## config.mk

```make
export PLATFORM = asap7
export DESIGN_NAME = alu_top
export DESIGN_NICKNAME = d
export VERILOG_FILES = /design/src/rtl/alu_top.sv
export SDC_FILE = /design/constraint.sdc
export NUM_CORES = 1
export LEC_CHECK = 0
export ABC_AREA = 1
export BUFFER_PORTS_ARGS = -buffer_cell BUFx2_ASAP7_75t_R
export CAP_MARGIN = 40
export CELL_PAD_IN_SITES_DETAIL_PLACEMENT = 1
export CELL_PAD_IN_SITES_GLOBAL_PLACEMENT = 2
export CORE_UTILIZATION = 41
export CORNER = WC
export DETAILED_ROUTE_END_ITERATION = 7
export PLACE_DENSITY_LB_ADDON = 0.3
export SLEW_MARGIN = 20
export SYNTH_ARGS = -nofsm -noshare
export SYNTH_HDL_FRONTEND = slang
export SYNTH_SLANG_ARGS = --single-unit
```

## constraint.sdc

```tcl
# times in ps, capacitances in fF
create_clock -name soc_clk -period 1411 [get_ports soc_clk]
set_input_delay 141.1 -clock soc_clk [delete_from_list [all_inputs] [get_ports soc_clk]]
set_output_delay 141.1 -clock soc_clk [all_outputs]
set_load 0.5 [all_outputs]
```

## src/rtl/alu_top.sv

```systemverilog
// Single-cycle 32-bit ALU: RV32-style arithmetic, logic, shift and branch compares.
// Results are registered on every soc_clk edge with dat_ready high and held otherwise.
module alu_top (
    input  logic        soc_clk,
    input  logic        reset,
    input  logic        dat_ready,
    input  logic [31:0] ALU_dat1,
    input  logic [31:0] ALU_dat2,
    input  logic [4:0]  Instruction_to_ALU,
    output logic [31:0] ALU_out,
    output logic        ALU_overflow,
    output logic        ALU_zero,
    output logic        ALU_con_met,
    output logic        ALU_err,
    output logic        ALU_ready
);

    localparam logic [4:0] OP_ADD  = 5'b00000;
    localparam logic [4:0] OP_SUB  = 5'b00001;
    localparam logic [4:0] OP_SLL  = 5'b00010;
    localparam logic [4:0] OP_SLT  = 5'b00011;
    localparam logic [4:0] OP_SLTU = 5'b00100;
    localparam logic [4:0] OP_XOR  = 5'b00101;
    localparam logic [4:0] OP_SRL  = 5'b00110;
    localparam logic [4:0] OP_SRA  = 5'b00111;
    localparam logic [4:0] OP_OR   = 5'b01000;
    localparam logic [4:0] OP_AND  = 5'b01001;
    localparam logic [4:0] OP_BEQ  = 5'b01010;
    localparam logic [4:0] OP_BNE  = 5'b01011;
    localparam logic [4:0] OP_BLT  = 5'b01100;
    localparam logic [4:0] OP_BGE  = 5'b01101;
    localparam logic [4:0] OP_BLTU = 5'b01110;
    localparam logic [4:0] OP_BGEU = 5'b01111;
    localparam logic [4:0] OP_PASS = 5'b10000;

    logic [31:0] a, b, sum, diff;
    logic [4:0]  shamt;
    logic        lt_s, lt_u, eq;

    logic [31:0] out_d, out_q;
    logic        ovf_d, ovf_q;
    logic        con_d, con_q;
    logic        err_d, err_q;
    logic        zero_q, rdy_q;

    assign a     = ALU_dat1;
    assign b     = ALU_dat2;
    assign shamt = b[4:0];
    assign sum   = a + b;
    assign diff  = a - b;
    assign lt_s  = $signed(a) < $signed(b);
    assign lt_u  = a < b;
    assign eq    = (a == b);

    always_comb begin
        out_d = '0;
        ovf_d = 1'b0;
        con_d = 1'b0;
        err_d = 1'b0;
        case (Instruction_to_ALU)
            OP_ADD: begin
                out_d = sum;
                ovf_d = (a[31] == b[31]) && (sum[31] != a[31]);
            end
            OP_SUB: begin
                out_d = diff;
                ovf_d = (a[31] != b[31]) && (diff[31] != a[31]);
            end
            OP_SLL:  out_d = a << shamt;
            OP_SLT:  out_d = {31'b0, lt_s};
            OP_SLTU: out_d = {31'b0, lt_u};
            OP_XOR:  out_d = a ^ b;
            OP_SRL:  out_d = a >> shamt;
            OP_SRA:  out_d = $unsigned($signed(a) >>> shamt);
            OP_OR:   out_d = a | b;
            OP_AND:  out_d = a & b;
            OP_BEQ:  con_d = eq;
            OP_BNE:  con_d = !eq;
            OP_BLT:  con_d = lt_s;
            OP_BGE:  con_d = !lt_s;
            OP_BLTU: con_d = lt_u;
            OP_BGEU: con_d = !lt_u;
            OP_PASS: out_d = b;
            default: err_d = 1'b1;
        endcase
        // Branch results are reported on ALU_out as well as ALU_con_met.
        if (Instruction_to_ALU[4:1] inside {4'b0101, 4'b0110, 4'b0111})
            out_d = {31'b0, con_d};
    end

    always_ff @(posedge soc_clk or posedge reset) begin
        if (reset) begin
            out_q  <= '0;
            ovf_q  <= 1'b0;
            con_q  <= 1'b0;
            err_q  <= 1'b0;
            zero_q <= 1'b1;
            rdy_q  <= 1'b0;
        end else if (dat_ready) begin
            out_q  <= out_d;
            ovf_q  <= ovf_d;
            con_q  <= con_d;
            err_q  <= err_d;
            zero_q <= (out_d == 32'd0);
            rdy_q  <= 1'b1;
        end else begin
            rdy_q  <= 1'b0;
        end
    end

    assign ALU_out      = out_q;
    assign ALU_overflow = ovf_q;
    assign ALU_zero     = zero_q;
    assign ALU_con_met  = con_q;
    assign ALU_err      = err_q;
    assign ALU_ready    = rdy_q;

endmodule

```

After elaboration in Yosys (flattened, before gate mapping)
Cells that the tools add are included. Widths: inputs -> output; s select.

Flip-flop bits (word level): 37. Input port bits: 72. Output and inout bits: 37. Logic and storage cells: 55.

$add $sub $neg: 2. Magnitude comparators: 2. Equal/unequal tests: 24. Shift-type cells: 3. Muxes and demuxes: 6. Bitwise operators: 3. Reductions and logical operators: 9.

Operators by type and width (number): $pmux 32 s11 (1); $lt 32x32->1 (2); $eq 5x4->1 const B (8); $add 32x32->32 (1); $and 32x32->32 (1); $eq 32x32->1 (1); $logic_not 32->1 (1); $mux 32 (1); $or 32x32->32 (1); $shl 32x5->32 (1); $shr 32x5->32 (1); $sshr 32x5->32 (1); $sub 32x32->32 (1); $xor 32x32->32 (1); $eq 5x3->1 const B (4); $reduce_or 17->1 (1); $eq 4x3->1 const B (3); $eq 5x2->1 const B (2); $pmux 1 s6 (1); $eq 5x1->1 const B (1); $eq 5x5->1 const B (1); $logic_not 5->1 (1); $logic_not 1->1 (3); $ne 1x1->1 (3); 5 further kinds (7).

Logic depth before layout (Yosys ltp)
Gate-level depths: netlist (run 1).

Depth after elaboration: 5. Depth in mapped cells: 21. Mapped depth without buffers: 20.

Worst setup path before layout (run 1)
Ideal clock, no wire load.

Path type: input -> register. From: input port ALU_dat1[0]. To: register zero_q (netlist: ALU_zero). Library setup time: 38.0 ps. Arrival time: 668.7 ps. Data required time: 1373.0 ps. Path slack: 704.3 ps. Stages on the path: 17. Buffers on the path: 0. Path through: NAND2x1 > INVx1 > FAx1 > INVx1 > NAND3x1 > NAND2x1 > AOI21x1 > OA21x2 > INVx1 > AOI21x1 > OA21x2 > XOR2x2 > AOI21x1 > NAND3x1 > NOR2x1 > NAND3x1 > OAI21x1.

Longest elaborated chain between the ends: 5. Elaborated cells between the ends (all ways): 18. Those cells by class: add/sub (2); order compare (2); eq/ne (1); shift (3); mux (3); bitwise (3); reduce/logical (4).

RTL lines: start, declared (RTL line 7) `input logic [31:0] ALU_dat1,`; $lt 32x32->1, or another cell as far along (RTL line 52) `assign lt_u = a < b;`; $logic_not 1->1, on equally long branches (RTL line 82, 78, 80); $pmux 1 s6 (RTL line 60) `case (Instruction_to_ALU)`; $mux 32 (*) (RTL line 87) `if (Instruction_to_ALU[4:1] inside {4'b0101, 4'b0110, 4'b0111})`; $logic_not 32->1 (*) (RTL line 104) `zero_q <= (out_d == 32'd0);`; end signal, assigned (RTL line 104); end, declared (RTL line 44) `logic zero_q, rdy_q;`.

Mark *: on every way between the ends. The rest lies on a longest branch, timed or not. A chain may end at the register's enable or synchronous reset.

Final worst setup path (run 1)
From: input port ALU_dat2[2]. To: register zero_q (netlist: ALU_zero).

Longest elaborated chain between the ends: 5. Elaborated cells between the ends (all ways): 18. Those cells by class: add/sub (2); order compare (2); eq/ne (1); shift (3); mux (3); bitwise (3); reduce/logical (4).

RTL lines: start, declared (RTL line 8) `input logic [31:0] ALU_dat2,`; $lt 32x32->1, or another cell as far along (RTL line 52); $logic_not 1->1, on equally long branches (RTL line 82, 78, 80); $pmux 1 s6 (RTL line 60); $mux 32 (*) (RTL line 87); $logic_not 32->1 (*) (RTL line 104).

Marked as above.

==> impl_metrics.prom, run 1 <==
# TYPE chip_impl_metric gauge
chip_impl_metric{name="max_cap_violations",unit=""} 0
chip_impl_metric{name="postCtsHoldBufs",unit=""} 0
chip_impl_metric{name="placed_cells",unit=""} 2285
chip_impl_metric{name="critical_path_fanouts_max",unit=""} 40
chip_impl_info{name="layout.cells.most_common_list",value="281 x NAND2x1_ASAP7_75t_R, 270 x INVx1_ASAP7_75t_R, 262 x NOR2x1_ASAP7_75t_R"} 1
chip_impl_info{name="tritoncts",value="done"} 1
chip_impl_metric{name="post_layout_min_period",unit="ps"} 890
chip_impl_metric{name="postSynth.asyncResetShare",unit="%"} 100
chip_impl_metric{name="design.portCount",unit=""} 109
chip_impl_metric{name="max_fclk",unit="MHz"} 1120
chip_impl_metric{name="syn-instance-count",unit=""} 2057
chip_impl_metric{name="syn-cell-area",unit="um2"} 205
chip_impl_metric{name="io_buffers",unit=""} 108
chip_impl_metric{name="antennaDiodeCount",unit=""} 0
chip_impl_metric{name="power.ir.vdd_worst",unit="V"} 0.000332
chip_impl_metric{name="grt_use_total",unit="%"} 14.2
chip_impl_metric{name="grt_pass1_wl",unit="um"} 10200
chip_impl_metric{name="report.final.hold_viol_count",unit=""} 0
chip_impl_metric{name="final-setup-viol-count",unit=""} 0
chip_impl_metric{name="hpwl",unit="um"} 6080
chip_impl_metric{name="core_area",unit="um2"} 494
chip_impl_info{name="global_route.peak_usage_layer",value="M2"} 1
chip_impl_metric{name="max-slew-margin-rel",unit="%"} 24.2
chip_impl_metric{name="synthToLayoutAreaGrowth",unit="%"} 4.76
chip_impl_metric{name="drt_pre_antenna_iters",unit=""} 6
chip_impl_metric{name="layout-drive-gt1-share",unit="%"} 20.1
chip_impl_metric{name="via_per_inst",unit=""} 8.14
chip_impl_metric{name="global_route.usage.m3",unit="%"} 29.9
chip_impl_info{name="rsz_0062_raised_after_global_routing",value="no"} 1
chip_impl_metric{name="detailroute.via_count",unit=""} 18700
chip_impl_metric{name="yosys_register_bits",unit=""} 37
chip_impl_metric{name="cts-resized-gates",unit=""} 0
chip_impl_metric{name="drtIter0Drc",unit=""} 278
chip_impl_info{name="critical_path.endpoint_type",value="register"} 1
chip_impl_metric{name="vias_in_the_first_global_route",unit=""} 16500
chip_impl_metric{name="global_route.usage.m2",unit="%"} 35.3
chip_impl_metric{name="grt_overflow",unit=""} 0
chip_impl_metric{name="clock_network_latency_to_the_later_pin_of_the_worst_skew_pair",unit="ps"} 66
chip_impl_metric{name="die_width",unit="um"} 24.3
chip_impl_metric{name="syn_avg_cell_area",unit="um2"} 0.0996
chip_impl_metric{name="gr-usage-m4",unit="%"} 1.23
chip_impl_metric{name="synth_sequential_area_ratio",unit="%"} 6.85
chip_impl_metric{name="fin_nets",unit=""} 2204
chip_impl_metric{name="drc_errors",unit=""} 0
chip_impl_metric{name="count_of_buffers_added_by_post_cts_timing_repair_for_setup",unit=""} 0
chip_impl_info{name="worst_setup_path_start_kind",value="input port"} 1
chip_impl_metric{name="tns",unit="ps"} 0
chip_impl_metric{name="timing_max_transition_violations_final",unit=""} 0
chip_impl_metric{name="critical_path_required",unit="ps"} 1440
chip_impl_metric{name="yosys_warnings",unit=""} 1
chip_impl_info{name="postSynth.topFlopCell",value="DFFASRHQNx1_ASAP7_75t_R"} 1
chip_impl_metric{name="tightest_slew",unit="ps"} 243
chip_impl_info{name="clock_tree.root_cell",value="BUFx8_ASAP7_75t_R"} 1
chip_impl_metric{name="floorplan.die_area",unit="um2"} 593
chip_impl_metric{name="layout_worst_path_cycle_share",unit="%"} 63.1
chip_impl_metric{name="power.leakage",unit="nW"} 2300
chip_impl_metric{name="final_antenna_net_count",unit=""} 0
chip_impl_metric{name="initial_utilization",unit="%"} 41.5
chip_impl_metric{name="gp_congestion",unit=""} 0.659
chip_impl_metric{name="fin_clk_skew",unit="ps"} 0
chip_impl_metric{name="p_per_area",unit="nW/um2"} 801
chip_impl_metric{name="cts_inserted_buffers",unit=""} 5
chip_impl_metric{name="arrival",unit="ps"} 919
chip_impl_metric{name="ys_types",unit=""} 42
chip_impl_metric{name="wl_per_cell",unit="um"} 3.10
chip_impl_info{name="outcome",value="completed"} 1
chip_impl_metric{name="drt_wl_total",unit="um"} 7110
chip_impl_info{name="worst_hold_path_type",value="reg2reg"} 1
chip_impl_metric{name="cts-root-to-sink-buffers",unit=""} 2
chip_impl_info{name="layout.cells.most_common",value="NAND2x1_ASAP7_75t_R"} 1
chip_impl_metric{name="htree_num_levels",unit=""} 2
chip_impl_metric{name="fin_cells",unit=""} 2294
chip_impl_metric{name="cts.sink_count",unit=""} 37
chip_impl_info{name="crit_type",value="in2reg"} 1
chip_impl_metric{name="clk_pin_slew_worst_paths",unit="ps"} 21
chip_impl_metric{name="die_height",unit="um"} 24.3
chip_impl_metric{name="fp-row-count",unit=""} 82
chip_impl_metric{name="largest_net_degree_at_the_start_of_global_routing",unit=""} 56
## through the flow
stage                     instance area, um2  util (%)  total power, mW  hold WS, ps  setup slack (ps)
final                                    215      43.4            0.172         84.6               521
after global routing                     215      43.4            0.178         88.1               491
after CTS                                214      43.3            0.171         85.7               520
after detailed placement                 213      43.1            0.152         85.6               444
after global placement                   213      43.1            0.150         83.7               461
after floorplan                          206         -            0.128         79.5               704
## synth_stat cells, types with 3 or more instances
cell,n,area share (%)
OR2x2_ASAP7_75t_R,8,0.34
NOR2x1_ASAP7_75t_R,262,11
NAND3x1_ASAP7_75t_R,39,3.1
MAJx2_ASAP7_75t_R,10,0.64
NOR2x2_ASAP7_75t_R,12,0.85
AO22x1_ASAP7_75t_R,4,0.26
AOI21x1_ASAP7_75t_R,214,12
AND3x1_ASAP7_75t_R,27,1.2
AOI211x1_ASAP7_75t_R,8,0.68
OR4x1_ASAP7_75t_R,3,0.15
AO221x1_ASAP7_75t_R,4,0.28
DFFASRHQNx1_ASAP7_75t_R,37,6.8
INVx3_ASAP7_75t_R,3,0.11
AO32x1_ASAP7_75t_R,7,0.40
AND2x2_ASAP7_75t_R,117,5.0
AOI221x1_ASAP7_75t_R,4,0.40
INVx1_ASAP7_75t_R,276,5.9
OR3x1_ASAP7_75t_R,30,1.3
XNOR2x2_ASAP7_75t_R,8,0.63
AOI22x1_ASAP7_75t_R,19,1.4
OA21x2_ASAP7_75t_R,70,3.5
XOR2x2_ASAP7_75t_R,28,2.2
AO21x1_ASAP7_75t_R,169,7.2
NAND2x2_ASAP7_75t_R,5,0.36
OAI21x1_ASAP7_75t_R,245,14
BUFx2_ASAP7_75t_R,74,2.6
AND4x1_ASAP7_75t_R,3,0.15
BUFx6f_ASAP7_75t_R,3,0.21
OA22x2_ASAP7_75t_R,3,0.21
NOR3x1_ASAP7_75t_R,23,1.8
OA211x2_ASAP7_75t_R,7,0.40
NAND2x1_ASAP7_75t_R,281,12
INVx2_ASAP7_75t_R,11,0.31
OAI22x1_ASAP7_75t_R,12,0.85
BUFx3_ASAP7_75t_R,21,0.90
## kinds of logic after synthesis
kind of cell | count (synthesis) | share of synthesized area, %
buf+inv | 393 | 10.3
compound gates | 766 | 41.7
flops | 37 | 6.85
other cells | 1 | 0.0214
fa+ha+maj | 12 | 0.840
xor+xnor | 36 | 2.82
simple gates | 812 | 37.4
## critical path: stages
cell and delay, ps:
BUFx4_ASAP7_75t_R 88, INVx4_ASAP7_75t_R 109, BUFx3_ASAP7_75t_R 124, AOI21x1_ASAP7_75t_R 69
OAI21x1_ASAP7_75t_R 44, NAND2x1_ASAP7_75t_R 32, NAND2x1_ASAP7_75t_R 29, OAI21x1_ASAP7_75t_R 24
NOR2x1_ASAP7_75t_R 35, OAI21x1_ASAP7_75t_R 25, NOR2x1_ASAP7_75t_R 28, NAND2x1_ASAP7_75t_R 20
NOR2x1_ASAP7_75t_R 22, NAND3x1_ASAP7_75t_R 25, NOR3x1_ASAP7_75t_R 25, NAND3x1_ASAP7_75t_R 18
OAI21x1_ASAP7_75t_R 19
## path summary, 6_finish.rpt
check	startpoint	endpoint	slack [ps]	cells past startpoint
min in group asynchronous	reset	ALU_out[8]	110	2
worst min register to register	ALU_out[27]	ALU_out[27]	85	1
worst min-delay path	ALU_out[27]	ALU_out[27]	85	1
worst max register to register	ALU_out[1]	ALU_out[1]	1214	2
max in group asynchronous	reset	ALU_out[13]	1164	3
worst max-delay path	ALU_dat2[2]	ALU_zero	521	17
## sequential cells by signal, summed over array words and instances (netlist names)
name / cells
ALU_out: 32
ALU_con_met: 1
ALU_err: 1
ALU_overflow: 1
ALU_ready: 1
ALU_zero: 1
## per-layer routing
layer / share of wire [%] / vias to the layer above / wire (um)
M1: - / 6874 / -
M4: 9.4 / 109 / 668
M5: 1.7 / 2 / 119
M7: 0 / - / 0
M3: 50 / 1135 / 3540
M2: 39 / 10500 / 2780
M6: 0.028 / 0 / 2
## area by class of cell
cell class | count | area (um2)
Inverter | 290 | 13.1
Tap cell | 164 | 4.78
Tie cell | 37 | 1.62
Clock buffer | 7 | 1.12
Multi-Input combinational cell | 1626 | 170
Fill cell | 3736 | 279
Timing Repair Buffer | 133 | 10.3
Sequential cell | 37 | 14.0
## power by group
group / internal, mW / switching (mW) / total (mW) / leakage [nW]
clock: 0.0118 / 0.00742 / 0.0192 / 20.7
sequential: 0.0194 / 0.00109 / 0.0205 / 74.2
combinational: 0.0461 / 0.0836 / 0.132 / 2210
(Power assumes the default switching activity.)
==> inputs of run 2 (changes only) <==
Settings changed: ABC_AREA 1 to 0, CORE_UTILIZATION 41 to 40.
Clock period 1411 ps to 860 ps, I/O delays scaled along.
==> run 2 against run 1 <==
Net effect: clock-buffer cell count down 1; combinational power grew 80%; non-clock buffer count rose by 61; first-iteration DRC count is 110% higher; synthesized cell count decreased by 12%; synthesized area is 2.0% lower; critical endpoint unchanged; highest routed layer unchanged.
==> impl_metrics.prom, run 2 <==
# TYPE chip_impl_metric gauge
chip_impl_metric{name="power.ir.vdd_worst",unit="V"} 0.000587
chip_impl_info{name="synth.cells.most_frequent",value="170 x OA21x2_ASAP7_75t_R, 155 x AO21x1_ASAP7_75t_R, 145 x NAND2x1_ASAP7_75t_R"} 1
chip_impl_info{name="outcome",value="completed"} 1
chip_impl_metric{name="yosys_warnings",unit=""} 1
chip_impl_info{name="critical_path.endpoint_type",value="register"} 1
chip_impl_metric{name="synth_sequential_area_ratio",unit="%"} 6.99
chip_impl_metric{name="post_layout_min_period",unit="ps"} 773
chip_impl_metric{name="cts.sink_count",unit=""} 37
chip_impl_metric{name="drt-m2-wl",unit="um"} 2910
chip_impl_metric{name="grt_overflow",unit=""} 0
chip_impl_metric{name="core_area",unit="um2"} 495
chip_impl_info{name="layout.cells.most_common_list",value="170 x OA21x2_ASAP7_75t_R, 166 x BUFx2_ASAP7_75t_R, 155 x AO21x1_ASAP7_75t_R"} 1
chip_impl_info{name="worst_hold_path_type",value="in2async"} 1
chip_impl_metric{name="critical_path_required",unit="ps"} 897
chip_impl_metric{name="die_height",unit="um"} 24.4
chip_impl_metric{name="count_of_buffers_added_by_post_cts_timing_repair_for_setup",unit=""} 0
chip_impl_metric{name="via_per_inst",unit=""} 9.75
chip_impl_metric{name="clock_network_latency_to_the_later_pin_of_the_worst_skew_pair",unit="ps"} 67
chip_impl_metric{name="synthToLayoutAreaGrowth",unit="%"} 4.29
chip_impl_metric{name="fin_clk_skew",unit="ps"} 0
chip_impl_info{name="tritoncts",value="done"} 1
chip_impl_metric{name="syn_avg_cell_area",unit="um2"} 0.110
chip_impl_metric{name="fp-row-count",unit=""} 82
chip_impl_metric{name="cts-resized-gates",unit=""} 0
chip_impl_info{name="rsz_0062_raised_after_global_routing",value="no"} 1
chip_impl_metric{name="die_width",unit="um"} 24.4
chip_impl_metric{name="tightest_slew",unit="ps"} 212
chip_impl_metric{name="drtIter0Drc",unit=""} 576
chip_impl_metric{name="io_buffers",unit=""} 108
chip_impl_metric{name="power.leakage",unit="nW"} 2180
chip_impl_metric{name="max-slew-margin-rel",unit="%"} 33.7
chip_impl_metric{name="initial_utilization",unit="%"} 40.6
chip_impl_info{name="layout.cells.most_common",value="OA21x2_ASAP7_75t_R"} 1
chip_impl_metric{name="max_fclk",unit="MHz"} 1290
chip_impl_metric{name="critical_path_fanouts_max",unit=""} 25
chip_impl_metric{name="hpwl",unit="um"} 6420
chip_impl_metric{name="tns",unit="ps"} 0
chip_impl_metric{name="ys_types",unit=""} 57
chip_impl_info{name="clock_tree.root_cell",value="BUFx8_ASAP7_75t_R"} 1
chip_impl_metric{name="gp_congestion",unit=""} 0.678
chip_impl_metric{name="detailroute.via_count",unit=""} 20000
chip_impl_metric{name="postCtsHoldBufs",unit=""} 0
chip_impl_metric{name="drt_wl_total",unit="um"} 7830
chip_impl_metric{name="cts-root-to-sink-buffers",unit=""} 2
chip_impl_metric{name="grt_pass1_wl",unit="um"} 11100
chip_impl_metric{name="timing_max_transition_violations_final",unit=""} 0
chip_impl_metric{name="report.final.hold_viol_count",unit=""} 0
chip_impl_metric{name="htree_num_levels",unit=""} 2
chip_impl_metric{name="floorplan.die_area",unit="um2"} 595
chip_impl_metric{name="drc_errors",unit=""} 0
chip_impl_info{name="dominant_cell_by_count_in_the_synthesized_netlist",value="OA21x2_ASAP7_75t_R"} 1
chip_impl_info{name="netlist.top_cell.by_area",value="OA21x2_ASAP7_75t_R"} 1
chip_impl_metric{name="routed-wl-m4",unit="um"} 921
chip_impl_metric{name="hold_ws",unit="ps"} 25.6
chip_impl_metric{name="largest_net_degree_at_the_start_of_global_routing",unit=""} 42
chip_impl_metric{name="layout_worst_path_cycle_share",unit="%"} 89.9
chip_impl_metric{name="max_cap_violations",unit=""} 0
chip_impl_metric{name="arrival",unit="ps"} 810
chip_impl_metric{name="syn-instance-count",unit=""} 1819
chip_impl_metric{name="drt_pre_antenna_iters",unit=""} 5
chip_impl_metric{name="m3WireLength",unit="um"} 3790
chip_impl_info{name="synth_top_cells_by_area",value="OA21x2_ASAP7_75t_R 8.6%, OA211x2_ASAP7_75t_R 7.1%, DFFASRHQNx1_ASAP7_75t_R 7.0%"} 1
chip_impl_info{name="worst_setup_path_start_kind",value="input port"} 1
chip_impl_metric{name="syn-cell-area",unit="um2"} 201
chip_impl_info{name="postSynth.topFlopCell",value="DFFASRHQNx1_ASAP7_75t_R"} 1
chip_impl_metric{name="postSynth.asyncResetShare",unit="%"} 100
chip_impl_metric{name="clk_pin_slew_worst_paths",unit="ps"} 23
chip_impl_metric{name="vias_in_the_first_global_route",unit=""} 17100
chip_impl_metric{name="wl_per_cell",unit="um"} 3.81
chip_impl_metric{name="p_per_area",unit="nW/um2"} 1480
chip_impl_metric{name="grt_use_total",unit="%"} 15.3
chip_impl_metric{name="yosysTopAreaCellShare",unit="%"} 8.64
chip_impl_metric{name="cts_inserted_buffers",unit=""} 5
chip_impl_metric{name="layout-drive-gt1-share",unit="%"} 46.3
chip_impl_metric{name="final_antenna_net_count",unit=""} 0
chip_impl_metric{name="yosys_register_bits",unit=""} 37
chip_impl_metric{name="final-setup-viol-count",unit=""} 0
chip_impl_metric{name="design.portCount",unit=""} 109
chip_impl_metric{name="antennaDiodeCount",unit=""} 0
chip_impl_metric{name="fin_nets",unit=""} 1964
chip_impl_info{name="crit_type",value="in2reg"} 1
chip_impl_metric{name="max_ffs_per_register",unit=""} 32
## run 2: cell count changes in the layout (fill, tap and decap cells not counted), moves of 42 or more
cell	delta
NOR2x1_ASAP7_75t_R	-226
OR3x1_ASAP7_75t_R	+83
INVx1_ASAP7_75t_R	-148
NAND2x1_ASAP7_75t_R	-136
BUFx2_ASAP7_75t_R	+42
OR2x2_ASAP7_75t_R	+46
OA211x2_ASAP7_75t_R	+115
OAI21x1_ASAP7_75t_R	-210
XNOR2x2_ASAP7_75t_R	+53
OA21x2_ASAP7_75t_R	+100
AOI21x1_ASAP7_75t_R	-162
## run 2: layout make-up
class / count / area (um2)
multi-input cells: 1485 / 166
inverters: 130 / 5.83
fillers: 3451 / 286
clock inverters: 2 / 0.160
well taps: 164 / 4.78
clock buffers: 6 / 1.05
tie cells: 37 / 1.62
flip-flops and latches: 37 / 14.0
repair buffers: 194 / 15.5
## run 2: cell families after synthesis
group                    after synthesis  synth area share [%]
AO/OA/AOI/OAI                        747                  44.7
AND/OR/NAND/NOR                      605                  28.1
buffers and inverters                296                  10.1
XOR/XNOR                              91                  7.28
adder cells (fa/ha/maj)               42                  2.82
flip-flops                            37                  6.99
other                                  1                0.0218
## run 2: final timing paths
path | start | endpoint | cells after the start | slack [ps]
worst max-delay path | ALU_dat2[1] | ALU_zero | 13 | 87
worst min-delay path | reset | ALU_out[11] | 2 | 26
worst max register to register | ALU_out[13] | ALU_out[13] | 2 | 673
worst min register to register | ALU_out[4] | ALU_out[4] | 1 | 84
max in group asynchronous | reset | ALU_zero | 3 | 645
min in group soc_clk | dat_ready | ALU_ready | 1 | 60
## run 2: metal layers
| metal | vias to the layer above | share of wire [%] | track usage (%) |
|---|---|---|---|
| M7 | - | 0 | 0 |
| M6 | 0 | 0.11 | 0 |
| M5 | 8 | 2.6 | 2.68 |
| M4 | 158 | 12 | 2.99 |
| M3 | 1640 | 48 | 31.6 |
| M2 | 11400 | 37 | 36.8 |
| M1 | 6851 | - | - |
## run 2: where the power goes
| group | leakage [nW] | internal, mW | switching [mW] |
|---|---|---|---|
| registers | 89.5 | 0.0381 | 0.00170 |
| logic | 2070 | 0.107 | 0.128 |
| clock network | 22.3 | 0.0193 | 0.0139 |
## run 2: worst max-delay path: stages
cell	delay, ps
BUFx2_ASAP7_75t_R	41
BUFx6f_ASAP7_75t_R	49
BUFx2_ASAP7_75t_R	92
OA211x2_ASAP7_75t_R	60
OA31x2_ASAP7_75t_R	45
OR3x1_ASAP7_75t_R	28
AND3x1_ASAP7_75t_R	51
OA211x2_ASAP7_75t_R	60
AND4x1_ASAP7_75t_R	59
AND5x2_ASAP7_75t_R	65
AND5x2_ASAP7_75t_R	61
AND5x1_ASAP7_75t_R	61
AO32x1_ASAP7_75t_R	37
## run 2: metrics by stage
step	utilization, %	std cells	setup slack (ps)	cell area [um2]	total power, mW
2_1_floorplan	-	1855	4.98	203	0.232
6_report	42.3	2055	87.2	209	0.310
5_1_grt	42.3	2055	79.2	209	0.319
4_1_cts	42.3	2055	101	209	0.307
3_5_place_dp	42.0	2047	24.7	208	0.274
3_3_place_gp	42.0	2047	26.8	208	0.272
==> inputs of run 3 (changes only) <==
--- a/config.mk
+++ b/config.mk
@@ -15,3 +15,3 @@
 export DETAILED_ROUTE_END_ITERATION = 7
-export PLACE_DENSITY_LB_ADDON = 0.3
+export PLACE_DENSITY = 0.85
 export SLEW_MARGIN = 20
==> constraint.sdc (replaced) <==
# times in ps, capacitances in fF
create_clock -name soc_clk -period 860 [get_ports soc_clk]
set_input_delay 43 -clock soc_clk [delete_from_list [all_inputs] [get_ports soc_clk]]
set_output_delay 43 -clock soc_clk [all_outputs]
set_load 0.5 [all_outputs]
==> run 3 against run 2 <==
Net effect: die area unchanged; first-iteration DRC count fell by 8.3%; clock skew unchanged; cell area fell by 1.5%; total power shrank 1.7%; cell count shrank 1.8%; fmax increased by 2.5%; sequential power is essentially flat; register-to-register slack about the same; worst setup slack improved by 19 ps; critical path type unchanged; critical path depth unchanged.
==> impl_metrics.prom, run 3 (synthesis results as in run 2) <==
# TYPE chip_impl_metric gauge
chip_impl_metric{name="floorplan.die_area",unit="um2"} 595
chip_impl_metric{name="max_fclk",unit="MHz"} 1330
chip_impl_metric{name="final_antenna_net_count",unit=""} 0
chip_impl_metric{name="design.portCount",unit=""} 109
chip_impl_metric{name="routed-wl-m4",unit="um"} 994
chip_impl_metric{name="fin_util",unit="%"} 41.6
chip_impl_metric{name="die_height",unit="um"} 24.4
chip_impl_metric{name="arrival",unit="ps"} 792
chip_impl_metric{name="count_of_buffers_added_by_post_cts_timing_repair_for_setup",unit=""} 0
chip_impl_metric{name="postLayoutCellArea",unit="um2"} 206
chip_impl_metric{name="grt_pass1_wl",unit="um"} 10600
chip_impl_info{name="rsz_0062_raised_after_global_routing",value="no"} 1
chip_impl_metric{name="max-slew-margin-rel",unit="%"} 25.3
chip_impl_info{name="critical_path.endpoint_type",value="register"} 1
chip_impl_metric{name="clock_network_latency_to_the_later_pin_of_the_worst_skew_pair",unit="ps"} 67
chip_impl_info{name="cpMaxStageDelayCell",value="BUFx5_ASAP7_75t_R"} 1
chip_impl_info{name="startpoint",value="ALU_dat2[0]"} 1
chip_impl_metric{name="layout_worst_path_cycle_share",unit="%"} 87.7
chip_impl_metric{name="htree_num_levels",unit=""} 2
chip_impl_metric{name="grt_overflow",unit=""} 0
chip_impl_metric{name="fin_clk_skew",unit="ps"} 0
chip_impl_metric{name="antennaDiodeCount",unit=""} 0
chip_impl_metric{name="power.leakage",unit="nW"} 2130
chip_impl_metric{name="io_buffers",unit=""} 108
chip_impl_info{name="r2r-start",value="ALU_out[31]"} 1
chip_impl_metric{name="timing_max_transition_violations_final",unit=""} 0
chip_impl_metric{name="hpwl",unit="um"} 6110
chip_impl_metric{name="tns",unit="ps"} 0
chip_impl_metric{name="area_of_the_multi_input_gates",unit="um2"} 166
chip_impl_metric{name="post_dp_area",unit="um2"} 205
chip_impl_metric{name="drc_errors",unit=""} 0
chip_impl_metric{name="power.switching_fraction",unit="%"} 46.1
chip_impl_metric{name="max_ffs_per_register",unit=""} 32
chip_impl_metric{name="timing.final.ws_setup",unit="ps"} 106
chip_impl_metric{name="cts-root-to-sink-buffers",unit=""} 2
chip_impl_info{name="crit_type",value="in2reg"} 1
chip_impl_info{name="worst_hold_path_type",value="in2async"} 1
chip_impl_metric{name="detailroute.via_count",unit=""} 19600
chip_impl_metric{name="hold_ws",unit="ps"} 0.165
chip_impl_metric{name="drt_wl_total",unit="um"} 7500
chip_impl_metric{name="fin_nets",unit=""} 1927
chip_impl_metric{name="synthToLayoutAreaGrowth",unit="%"} 2.69
chip_impl_metric{name="p_int",unit="mW"} 0.162
chip_impl_metric{name="critical_path_fanouts_max",unit=""} 65
chip_impl_info{name="worst_setup_path_start_kind",value="input port"} 1
chip_impl_metric{name="fill_cells",unit=""} 3338
chip_impl_metric{name="core_area",unit="um2"} 495
chip_impl_metric{name="gp_congestion",unit=""} 0.680
chip_impl_metric{name="vias_in_the_first_global_route",unit=""} 17000
chip_impl_metric{name="p_per_area",unit="nW/um2"} 1480
chip_impl_info{name="tritoncts",value="done"} 1
chip_impl_metric{name="cts-resized-gates",unit=""} 0
chip_impl_metric{name="fp-row-count",unit=""} 82
chip_impl_metric{name="fin_cells",unit=""} 2018
chip_impl_metric{name="clk_pin_slew_worst_paths",unit="ps"} 22
chip_impl_metric{name="tightest_slew",unit="ps"} 239
chip_impl_metric{name="grt_use_total",unit="%"} 14.6
chip_impl_metric{name="seq_power_share",unit="%"} 13.1
chip_impl_info{name="clock_tree.root_cell",value="BUFx8_ASAP7_75t_R"} 1
chip_impl_metric{name="cts_inserted_buffers",unit=""} 5
chip_impl_metric{name="largest_net_degree_at_the_start_of_global_routing",unit=""} 66
chip_impl_metric{name="initial_utilization",unit="%"} 40.6
chip_impl_metric{name="die_width",unit="um"} 24.4
chip_impl_metric{name="postCtsHoldBufs",unit=""} 0
chip_impl_metric{name="final-setup-viol-count",unit=""} 0
chip_impl_metric{name="max_cap_violations",unit=""} 0
chip_impl_metric{name="power.share.clock",unit="%"} 10.8
chip_impl_metric{name="post_layout_min_period",unit="ps"} 754
chip_impl_metric{name="drt_pre_antenna_iters",unit=""} 4
chip_impl_metric{name="layout-drive-gt1-share",unit="%"} 45.3
chip_impl_metric{name="placed_cells",unit=""} 2010
chip_impl_metric{name="power.ir.vdd_worst",unit="V"} 0.000628
chip_impl_metric{name="wl_per_cell",unit="um"} 3.72
chip_impl_metric{name="combPwrFrac",unit="%"} 76.1
chip_impl_metric{name="final-seq-area",unit="um2"} 14.0
chip_impl_metric{name="finalPower",unit="mW"} 0.305
chip_impl_metric{name="p_sw",unit="mW"} 0.141
chip_impl_metric{name="critical_path_required",unit="ps"} 898
chip_impl_metric{name="pre_cts_ws",unit="ps"} 43.4
chip_impl_metric{name="drt-m2-wl",unit="um"} 2660
chip_impl_info{name="layout.cells.most_common",value="OA21x2_ASAP7_75t_R"} 1
chip_impl_metric{name="via_per_inst",unit=""} 9.73
chip_impl_metric{name="cts.sink_count",unit=""} 37
chip_impl_metric{name="m3WireLength",unit="um"} 3600
chip_impl_info{name="outcome",value="completed"} 1
chip_impl_info{name="timing.critical_path.cells",value="BUFx5 -> BUFx5 -> INVx1 -> NAND2x1 -> AO32x1 -> OA33x2 -> AND4x1 -> AND4x2 -> AND5x1 -> AND5x2 -> AND5x2 -> AND5x1 -> AO32x1"} 1
chip_impl_metric{name="report.final.hold_viol_count",unit=""} 0
chip_impl_metric{name="cp_max_stage_delay",unit="ps"} 87
chip_impl_info{name="layout.cells.most_common_list",value="170 x OA21x2_ASAP7_75t_R, 155 x AO21x1_ASAP7_75t_R, 145 x NAND2x1_ASAP7_75t_R"} 1
chip_impl_metric{name="drtIter0Drc",unit=""} 528
## run 3: final cells by class
cell class	instances	area share [%]
Clock inverter	2	0.0778
Tie cell	37	0.785
Tap cell	164	2.32
Clock buffer	6	0.509
Inverter	130	2.83
Multi-Input combinational cell	1485	80.7
Timing Repair Buffer	157	5.94
Sequential cell	37	6.80
## run 3: layer usage
| layer | GRT usage (%) | vias to the layer above | share of wire, % |
|---|---|---|---|
| M7 | 0.425 | - | 0.35 |
| M6 | 0.126 | 8 | 0.21 |
| M5 | 2.73 | 14 | 2.7 |
| M4 | 4.16 | 185 | 13 |
| M3 | 30.2 | 1646 | 48 |
| M2 | 33.4 | 11000 | 35 |
| M1 | - | 6779 | - |
## run 3: critical path, delay by kind of cell
family                 cells  cell delay, ps
and+or+nand+nor            7             410
buffers and inverters      3             184
AOI/OAI and AO/OA          3             127
## run 3: worst paths after layout
check / to / slack (ps) / cells after the start
max: ALU_zero / 106 / 13
min: ALU_out[6] / 0.2 / 2
max reg2reg: ALU_out[31] / 673 / 2
min reg2reg: ALU_out[3] / 83 / 1
max in group asynchronous: ALU_zero / 690 / 3
min in group soc_clk: ALU_ready / 13 / 1
## run 3: power by group through the flow
stage          Combinational (mW)  Sequential (mW)  Clock (mW)
2_1_floorplan               0.190           0.0404           0
3_3_place_gp                0.227           0.0405           0
3_5_place_dp                0.228           0.0406           0
4_1_cts                     0.229           0.0399      0.0336
5_1_grt                     0.239           0.0401      0.0348
6_report                    0.232           0.0398      0.0330
